### config.mk
export PLATFORM = asap7
export DESIGN_NAME = processador_multiciclo_param
export DESIGN_NICKNAME = d
export VERILOG_FILES = /design/src/rtl/processador_multiciclo_param.sv
export SDC_FILE = /design/constraint.sdc
export NUM_CORES = 1
export LEC_CHECK = 0
export ABC_CLOCK_PERIOD_IN_PS = 1300
export BUFFER_PORTS_ARGS = -buffer_cell BUFx2_ASAP7_75t_R
export CAP_MARGIN = 20
export CORE_MARGIN = 1
export CORE_UTILIZATION = 55
export CORNER = WC
export CTS_BUF_LIST = BUFx16f_ASAP7_75t_R
export DETAILED_ROUTE_END_ITERATION = 10
export PLACE_DENSITY = 0.74
export SLEW_MARGIN = 15
export SYNTH_ARGS = -nofsm -noshare
export SYNTH_HDL_FRONTEND = slang
export SYNTH_SLANG_ARGS = --single-unit
### constraint.sdc
# times in ps, capacitances in fF
create_clock -name Clock -period 1300 [get_ports Clock]
set_input_delay 0 -clock Clock [delete_from_list [all_inputs] [get_ports Clock]]
set_output_delay 0 -clock Clock [all_outputs]
set_load 1 [all_outputs]
### src/rtl/processador_multiciclo_param.sv
// Parametrised multicycle processor: NREGS general registers, A/G/IR, one shared bus, T0..T3 control steps.
// Optional status flags output {N,Z} enabled with macro PROC_STATUS_FLAGS_EN.
module processador_multiciclo_param #(
    parameter int unsigned DATA_W = 16,
    parameter int unsigned NREGS  = 8
) (
    input  logic              Clock,
    input  logic              Resetn,
    input  logic              Run,
    input  logic [DATA_W-1:0] DIN,
`ifdef PROC_STATUS_FLAGS_EN
    output logic [1:0]        Flags,
`endif
    output logic              Done,
    output logic [DATA_W-1:0] BusWires
);
    localparam int unsigned RAW  = $clog2(NREGS);
    localparam int unsigned IR_W = 3 + 2 * RAW;
    localparam int unsigned SH_W = $clog2(DATA_W);

    typedef enum logic [1:0] {T0, T1, T2, T3} tstep_e;
    typedef enum logic [2:0] {
        OP_MV  = 3'b000, OP_MVI = 3'b001, OP_ADD = 3'b010, OP_SUB = 3'b011,
        OP_AND = 3'b100, OP_SLT = 3'b101, OP_SLL = 3'b110, OP_ILL = 3'b111
    } opcode_e;

    tstep_e             tstep_q, tstep_d;
    logic [IR_W-1:0]    ir_q, ir_d;
    logic [DATA_W-1:0]  a_q, a_d;
    logic [DATA_W-1:0]  g_q, g_d;
    logic [DATA_W-1:0]  regs_q [NREGS];
    logic [DATA_W-1:0]  regs_d [NREGS];
    logic [DATA_W-1:0]  bus_c;
    logic [DATA_W-1:0]  alu_c;
    logic               done_c;
    logic               is_alu_c;
    opcode_e            op_c;
    logic [RAW-1:0]     rx_c, ry_c;
`ifdef PROC_STATUS_FLAGS_EN
    logic [1:0]         flags_q, flags_d;
`endif

    // Only the opcode/X/Y bits of the instruction are kept; the rest are ignored.
    assign op_c     = opcode_e'(ir_q[IR_W-1 -: 3]);
    assign rx_c     = ir_q[IR_W-4 -: RAW];
    assign ry_c     = ir_q[RAW-1:0];
    assign is_alu_c = (op_c != OP_MV) && (op_c != OP_MVI) && (op_c != OP_ILL);

    // ALU: A is the latched first operand, the bus carries the second.
    always_comb begin
        alu_c = '0;
        unique case (op_c)
            OP_ADD:  alu_c = a_q + bus_c;
            OP_SUB:  alu_c = a_q - bus_c;
            OP_AND:  alu_c = a_q & bus_c;
            OP_SLT:  alu_c = DATA_W'(($signed(a_q) < $signed(bus_c)) ? 1 : 0);
            OP_SLL:  alu_c = a_q << bus_c[SH_W-1:0];
            default: alu_c = '0;
        endcase
    end

    // Step sequencing, bus source selection and register write enables.
    always_comb begin
        tstep_d = tstep_q;
        ir_d    = ir_q;
        a_d     = a_q;
        g_d     = g_q;
        regs_d  = regs_q;
        bus_c   = '0;
        done_c  = 1'b0;
`ifdef PROC_STATUS_FLAGS_EN
        flags_d = flags_q;
`endif
        unique case (tstep_q)
            T0: begin
                if (Run) begin
                    ir_d    = DIN[DATA_W-1 -: IR_W];
                    tstep_d = T1;
                end
            end
            T1: begin
                if (op_c == OP_MV) begin
                    bus_c        = regs_q[ry_c];
                    regs_d[rx_c] = bus_c;
                    done_c       = 1'b1;
                end else if (op_c == OP_MVI) begin
                    bus_c        = DIN;
                    regs_d[rx_c] = bus_c;
                    done_c       = 1'b1;
                end else if (is_alu_c) begin
                    bus_c = regs_q[rx_c];
                    a_d   = bus_c;
                end else begin
                    done_c = 1'b1;
                end
                tstep_d = done_c ? T0 : T2;
            end
            T2: begin
                bus_c = regs_q[ry_c];
                g_d   = alu_c;
`ifdef PROC_STATUS_FLAGS_EN
                flags_d = {alu_c[DATA_W-1], (alu_c == '0)};
`endif
                tstep_d = T3;
            end
            T3: begin
                bus_c        = g_q;
                regs_d[rx_c] = bus_c;
                done_c       = 1'b1;
                tstep_d      = T0;
            end
            default: tstep_d = T0;
        endcase
    end

    always_ff @(posedge Clock or negedge Resetn) begin
        if (!Resetn) begin
            tstep_q <= T0;
            ir_q    <= '0;
            a_q     <= '0;
            g_q     <= '0;
            regs_q  <= '{default: '0};
`ifdef PROC_STATUS_FLAGS_EN
            flags_q <= 2'b00;
`endif
        end else begin
            tstep_q <= tstep_d;
            ir_q    <= ir_d;
            a_q     <= a_d;
            g_q     <= g_d;
            regs_q  <= regs_d;
`ifdef PROC_STATUS_FLAGS_EN
            flags_q <= flags_d;
`endif
        end
    end

    assign Done     = done_c;
    assign BusWires = bus_c;
`ifdef PROC_STATUS_FLAGS_EN
    assign Flags    = flags_q;
`endif

endmodule

After elaboration in Yosys (flattened, before gate mapping) --
Cells that the tools add are included.
Word-level totals: memories kept 0, bits in writable memories 0, word-level logic and storage cells 75, bits in registers 171, latch bits 0, input port bits 19, memory bits (read-only) 0, output and inout bits 17
Operators by class: $lt $le $gt $ge 4, reductions and logical operators 10, eq/ne operators 13, $add $sub $neg 2, bitwise gates (word level) 5, shift operators 1, divide/modulo/power cells 0, mux-type cells 28, multipliers 0
Operator list (count):
- bitwise mux 128 bit | 3
- two-way mux 128 bit | 2
- case mux 128 bit (2 select lines) | 1
- two-way mux 16 bit | 8
- binary-select mux 16 bit (select 3 bit) | 2
- case mux 16 bit (5 select lines) | 1
- demux 16 bit (select 3 bit) | 1
- case mux 16 bit (3 select lines) | 1
- adder 16 bit | 1
- bitwise AND 16 bit | 1
- less-than comparator 16 bit | 1
- << shifter 16 x 4 -> 16 bit | 1
- subtractor 16 bit | 1
- == test 3 bit, second input constant | 3
- greater-or-equal comparator 4 bit, second input constant | 2
- NOT 3 -> 4 bit | 2
- case mux 2 bit (4 select lines) | 1
- == test 3 x 2 -> 1 bit, second input constant | 2
- != test 3 bit, second input constant | 2
- two-way mux 1 bit | 5
- == test 2 bit, second input constant | 2
- less-than comparator 4 x 1 -> 1 bit, second input constant | 1
- two-way mux 2 bit | 2
- AND reduction 2 bit | 2
- other kinds (12) | 15

Logic depth before layout (Yosys ltp) --
Gate-level depths: netlist of run 1.
depth in word-level cells 11, gate-level depth with buffers 22, gate-level depth less buffers 18

Worst setup path before layout of run 1 --
Ideal clock, no wire load.
path kind register to register, from register ir_q[3], to register g_q[0], setup slack 220.2 ps, arrival time 1042.0 ps, buffers on the path 3, cell stages (with the launch flop) 22, period minus slack after synthesis 1079.8 ps, setup time 37.8 ps, path through DFFASRHQNx1 > INVx1 > BUFx2 > BUFx2 > NAND2x1 > AO33x2 > AO21x1 > AOI221x1 > NAND2x1 > INVx1 > BUFx2 > FAx1 > FAx1 > OA211x2 > AOI21x1 > OAI21x1 > OAI21x1 > AO221x1 > FAx1 > OR4x1 > OA211x2 > AOI21x1
Between the ends: word-level cells in the longest chain between the ends 11
Ends and longest elaborated chain:
- from (decl) | RTL line 28 | logic [IR_W-1:0] ir_q, ir_d;
- from (signal assigned) | RTL line 128 | ir_q <= ir_d;
- NOT 3 -> 4 bit (not written as such) * | RTL line 91 | bus_c = regs_q[rx_c];
- binary-select mux 16 bit (select 3 bit) * | RTL line 91
- two-way mux 16 bit (not written as such) * (2 in a row) | RTL line 91
- two-way mux 16 bit * | RTL line 90 | end else if (is_alu_c) begin
- two-way mux 16 bit * | RTL line 86 | end else if (op_c == OP_MVI) begin
- two-way mux 16 bit * | RTL line 82 | if (op_c == OP_MV) begin
- case mux 16 bit (3 select lines) * | RTL line 74 | unique case (tstep_q)
- less-than comparator 16 bit | RTL line 56 | OP_SLT: alu_c = DATA_W'(($signed(a_q) < $signed(bus_c)) ? 1 : 0);
- two-way mux 1 bit | RTL line 56
- case mux 16 bit (5 select lines) * | RTL line 52 | unique case (op_c)
- to (signal assigned) | RTL line 130 | g_q <= g_d;
- to (decl) | RTL line 30 | logic [DATA_W-1:0] g_q, g_d;
Every way passes the cells marked *; elsewhere a longest branch is shown, timed or not. The select of a mux whose other input is x is not followed. A chain may end at the register's enable or synchronous reset.

Worst setup path in the final report of run 1 --
from register tstep_q[0], to register g_q[0]
Between the ends: word-level cells in the longest chain between the ends 5
Ends and longest elaborated chain:
- from (decl) | RTL line 27 | tstep_e tstep_q, tstep_d;
- from (signal assigned) | RTL line 127 | tstep_q <= tstep_d;
- == test 2 bit or == test 2 x 1 -> 1 bit (tied branches) | RTL line 74
- case mux 16 bit (3 select lines) | RTL line 74
- less-than comparator 16 bit | RTL line 56
- two-way mux 1 bit | RTL line 56
- case mux 16 bit (5 select lines) | RTL line 52
Parallel ways exist; a longest one is shown, timed or not.

==> results of run 1 <==
## through the flow
stage	instance area [sq um]	instances	utilization	hold WS, ps	worst slack [ps]
2_1_floorplan	210.3	1763	-	-28.25	220.2
5_1_grt	219.1	1902	0.6048	5.118	119.7
4_1_cts	219.1	1902	0.6048	0.2164	177.0
3_5_place_dp	209.0	1847	0.5769	23.71	171.0
6_report	219.1	1902	0.6048	0.0005135	161.7
3_3_place_gp	209.0	1847	0.5769	23.26	179.7
## worst min-delay path by stage
stage | end | slack, ps | cells past startpoint
2_1_floorplan | a_q[0] | -28 | 0
3_3_place_gp | g_q[6] | 23 | 1
3_5_place_dp | g_q[5] | 24 | 1
4_1_cts | regs_q[21] | 0.2 | 4
5_1_grt | regs_q[21] | 5 | 4
6_report | regs_q[83] | 0.0005 | 4
## layout by cell type (no fill, tap or decap), types with 5 or more instances in the layout
master and count:
TIEHIx1 171, OR2x2 27, AND4x1 22, MAJx2 18, BUFx16f 17, AND2x2 61, OA211x2 66, OAI21x1 34
AND3x1 40, AOI221x1 5, OR3x1 59, OR4x1 18, OAI22x1 7, NOR2x1 77, NAND2x1 243, AO21x1 141
XNOR2x2 15, AOI21x1 26, AO221x1 31, AO32x1 17, BUFx2 77, OA31x2 12, OA21x2 197, AOI22x1 6
INVx1 118, AOI211x1 10, DFFASRHQNx1 171, OA22x2 7
## cell type report
class / instances / area, sq um / area share
clock buffers: 17 / 5.453 / 0.02489
multi-input cells: 1184 / 122.6 / 0.5595
clock inverters: 15 / 2.872 / 0.01311
flip-flops and latches: 171 / 64.82 / 0.2958
tie cells: 171 / 7.480 / 0.03413
repair buffers: 84 / 6.517 / 0.02974
inverters: 120 / 5.307 / 0.02422
well taps: 140 / 4.082 / 0.01863
## cells by family after synthesis
family | after synthesis | synth area share
compound gates | 576 | 0.3207
simple gates | 565 | 0.2513
buf+inv | 237 | 0.07577
flops | 171 | 0.3196
fa+ha+maj | 22 | 0.01567
xor+xnor | 21 | 0.01675
other cells | 1 | 0.0002157
## what timing repair did
action / CTS / global route
setup buffers: 0 / 0
setup endpoints to repair: 0 / 0
hold endpoints to repair: 59 / 0
hold buffers: 23 / 0
## worst max-delay path, stage by stage, from the launching register on
cell,delay (ps)
DFFASRHQNx1,83
BUFx2,60
INVx1,52
AND2x2,85
AND2x2,115
AOI221x1,76
NAND2x1,38
INVx1,27
FAx1,66
FAx1,63
OA211x2,74
AOI21x1,50
OAI21x1,52
OAI21x1,29
AO221x1,49
FAx1,29
OR4x1,61
OA211x2,60
AOI21x1,20
## sequential cells by signal, summed over array words and instances (netlist names)
name,flops
a_q,16
g_q,16
ir_q,9
regs_q,128
tstep_q,2
## routing by layer
metal / vias up / global-route usage
M2: 9140 / 0.3396
M1: 5734 / -
M7: - / 0
M4: 167 / 0.02702
M3: 1544 / 0.2890
M5: 0 / 0.03911
M6: 0 / 0
==> impl_metrics.ini, run 1 <==
[worst_setup_path]
reg2reg_to = g_q[0]
r2r_start = tstep_q[0]
setup.worst_path.start_class = flop
setup.worst_path.end = g_q[0]
ff2ff_setup_slack_ps = 162
cp-end-kind = flop
path_max_fanout = 26
cp.arrival_ps = 1187
required_ps = 1349
path_class = reg -> reg
critPathLaunch = tstep_q[0]
r2r_cells = 18

[cells_and_area]
antenna_cells = 0
syn_to_final_growth_pct = 8.037
nFillCells = 1979
drive_gt1_frac = 0.3082
final_nets = 1772

[clock_network]
clk_path_buf_depth = 2
clkTransAtPathRegs_ps = 20
cts_root_buffer = BUFx16f
cts_sinks = 171
cts_tree = built
clock_latency_ps = 95
htreeDepth = 4
cts_buffers = 17

[detailed_routing]
vias = 16590
wl_per_cell_um = 2.860
drc = 0
wl_m4_um = 736
vias_per_cell = 8.720
antenna_left = 0
drt_iter0_markers = 508
route.layer.m2.wl_um = 1836
drt-pass1-iter-count = 6
wl_m3_um = 2681
highest_layer = M5
wirelength_um = 5439

[global_route]
grt_pass1_vias = 13990
grt_max_degree = 107
grt_pass1_wl_um = 8051
grt_use_total = 0.1422
overflow = 0

[placement]
gp_congestion = 0.6304
hpwl_um = 4008
io_buffers = 35

[synthesis]
ys_top_cells_by_area = DFFASRHQNx1 32%, NAND2x1 10%, OA21x2 9.9%
synth_top_area_share = 0.3196
synth-seq-area-share = 0.3196
synth_ff_type = DFFASRHQNx1
synthDistinctLibCells = 50
avgSynthCellArea_sq_um = 0.1273
syn_area_sq_um = 202.8
synth_commonest_cells = 243 x NAND2x1, 197 x OA21x2, 171 x DFFASRHQNx1
synth_most_common_cell = NAND2x1
ys_seq_elements = 171
syn-instance-count = 1593
yosysTopAreaCell = DFFASRHQNx1
ys_async_sr_fraction = 1.000
ys_warn_count = 1

[sta]
relSlewSlack = 0.1829
rsz0062_at_grt = false
fin_crit_sh = 0.8756
tightest_slew_ps = 261.5
finalCriticalPeriod_ps = 1138
hold_viol = 0
setup_viol = 0
fin_setup_tns_ps = 0
max_freq_ghz = 0.8785
drv_slew = 0
finClkSkew_ps = 19.22

[worst_hold_path]
hold_class = in -> async

[floorplanning]
io_pins = 36
fp.dieArea_sq_um = 449.6
die_w_um = 21.20
die-height_um = 21.20
num_rows = 70
core_sq_um = 362.3
start_util = 0.5598

[run]
drv_cap = 0

[status]
status = finished clean
Power of run 1 is not shown: default switching activity piles up to over one toggle a cycle in this logic, so the estimate is an artifact.
==> run 2, diff against run 1 <==
- ABC_CLOCK_PERIOD_IN_PS: 1300 -> 1350
- clock period: 1300 -> 1350 ps (I/O delays scaled with it)
==> run 2 against run 1 <==
Wire length rose by 0.24%. Critical path depth fell by 1. Critical path type unchanged. Critical endpoint unchanged. Hold slack improved by 7.8 ps.
==> impl_metrics.ini, run 2 (synthesis results as in run 1) <==
[clock_network]
cts_root_buffer = BUFx16f
clkTransAtPathRegs_ps = 20
clock_latency_ps = 95
clk_path_buf_depth = 2
cts_tree = built
cts_buffers = 17
htreeDepth = 4
cts_hold_buf = 28
cts_sinks = 171
cts_setup_buffers = 0

[floorplanning]
die-height_um = 21.20
core_sq_um = 362.3
io_pins = 36
fp.dieArea_sq_um = 449.6
start_util = 0.5598
num_rows = 70
die_w_um = 21.20

[sta]
tightest_slew_ps = 253.9
relSlewSlack = 0.2067
hold_viol = 0
drv_slew = 0
finalCriticalPeriod_ps = 1202
fin_crit_sh = 0.8906
setup_viol = 0
fin_setup_tns_ps = 0
rsz0062_at_grt = false
max_freq_ghz = 0.8318
finClkSkew_ps = 19.62

[worst_setup_path]
required_ps = 1399
path_max_fanout = 26
cp.arrival_ps = 1251
cp-end-kind = flop
setup.worst_path.start_class = flop
path_class = reg -> reg

[detailed_routing]
drt-pass1-iter-count = 4
vias_per_cell = 8.632
vias = 16470
wl_m3_um = 2676
route.layer.m2.wl_um = 1894
drt_iter0_markers = 465
wl_per_cell_um = 2.857
antenna_left = 0
wl_m4_um = 703
wirelength_um = 5452
drc = 0

[cells_and_area]
antenna_cells = 0
top_regs = regs_q: 128 flops, a_q: 16 flops, g_q: 16 flops
final_nets = 1778
largest_register_ff_count = 128
drive_gt1_frac = 0.3111
multi_input_area_sq_um = 122.6
nFillCells = 1920
layout.cells.non_filler = 1908
final_common_cell = NAND2x1
seq_area_sq_um = 64.82
layout_common_cells = 243 x NAND2x1, 197 x OA21x2, 171 x DFFASRHQNx1, 171 x TIEHIx1, 141 x AO21x1
max_flop_register = regs_q
syn_to_final_growth_pct = 8.461

[global_route]
grt_use_total = 0.1433
grt_pass1_wl_um = 8080
grt_max_degree = 74
overflow = 0
grt_pass1_vias = 13820

[status]
status = finished clean

[placement]
place_inst = 1846
gp_congestion = 0.6273
io_buffers = 35
hpwl_um = 4017

[worst_hold_path]
hold_class = in -> reg

[run]
drv_cap = 0
-- run 2: layer usage --
| metal | vias to the layer above | share of wire | track usage |
|---|---|---|---|
| M7 | - | 0.00073 | 0 |
| M6 | 2 | 0.00018 | 0 |
| M5 | 4 | 0.031 | 0.03858 |
| M4 | 151 | 0.13 | 0.03020 |
| M3 | 1414 | 0.49 | 0.2885 |
| M2 | 9152 | 0.35 | 0.3436 |
| M1 | 5746 | - | - |
-- run 2: final cells by class --
cell class                      count  share of cell area
Multi-Input combinational cell   1184              0.5573
Sequential cell                   171              0.2947
Tie cell                          171             0.03400
Timing Repair Buffer               90             0.03301
Clock buffer                       17             0.02479
Inverter                          120             0.02413
Tap cell                          140             0.01856
Clock inverter                     15             0.01359
-- run 2: stage by stage --
stage	cell area [sq um]	hold WS, ps	worst slack [ps]	util
after global routing	220.0	2.957	113.6	0.6072
after CTS	219.5	0.9278	174.8	0.6059
after global placement	208.9	25.06	203.5	0.5767
after detailed placement	208.9	26.29	178.7	0.5767
after floorplan	210.3	-28.25	270.2	-
final	220.0	7.801	147.7	0.6072
-- run 2: worst paths after layout --
check / startpoint / end / slack [ps] / cells past startpoint
worst min register to register: g_q[0] / g_q[0] / 93 / 1
worst max register to register: tstep_q[0] / g_q[0] / 148 / 17
min in group asynchronous: Resetn / g_q[6] / 9 / 4
worst min-delay path: DIN[9] / ir_q[2] / 8 / 4
max in group asynchronous: Resetn / regs_q[73] / 1249 / 4
worst max-delay path: tstep_q[0] / g_q[0] / 148 / 17
-- run 2: worst max-delay path, cell delays in order, from the launching register on --
cell and delay [ps]:
DFFASRHQNx1 155, INVx1 71, AND2x2 90, AND2x2 117, AOI221x1 77, NAND2x1 42
INVx1 31, FAx1 67, FAx1 64, OA211x2 76, AOI21x1 54, OAI21x1 53
OAI21x1 29, AO221x1 49, FAx1 29, OR4x1 61, OA211x2 60, AOI21x1 19
Power of run 2 is left out for the same reason.
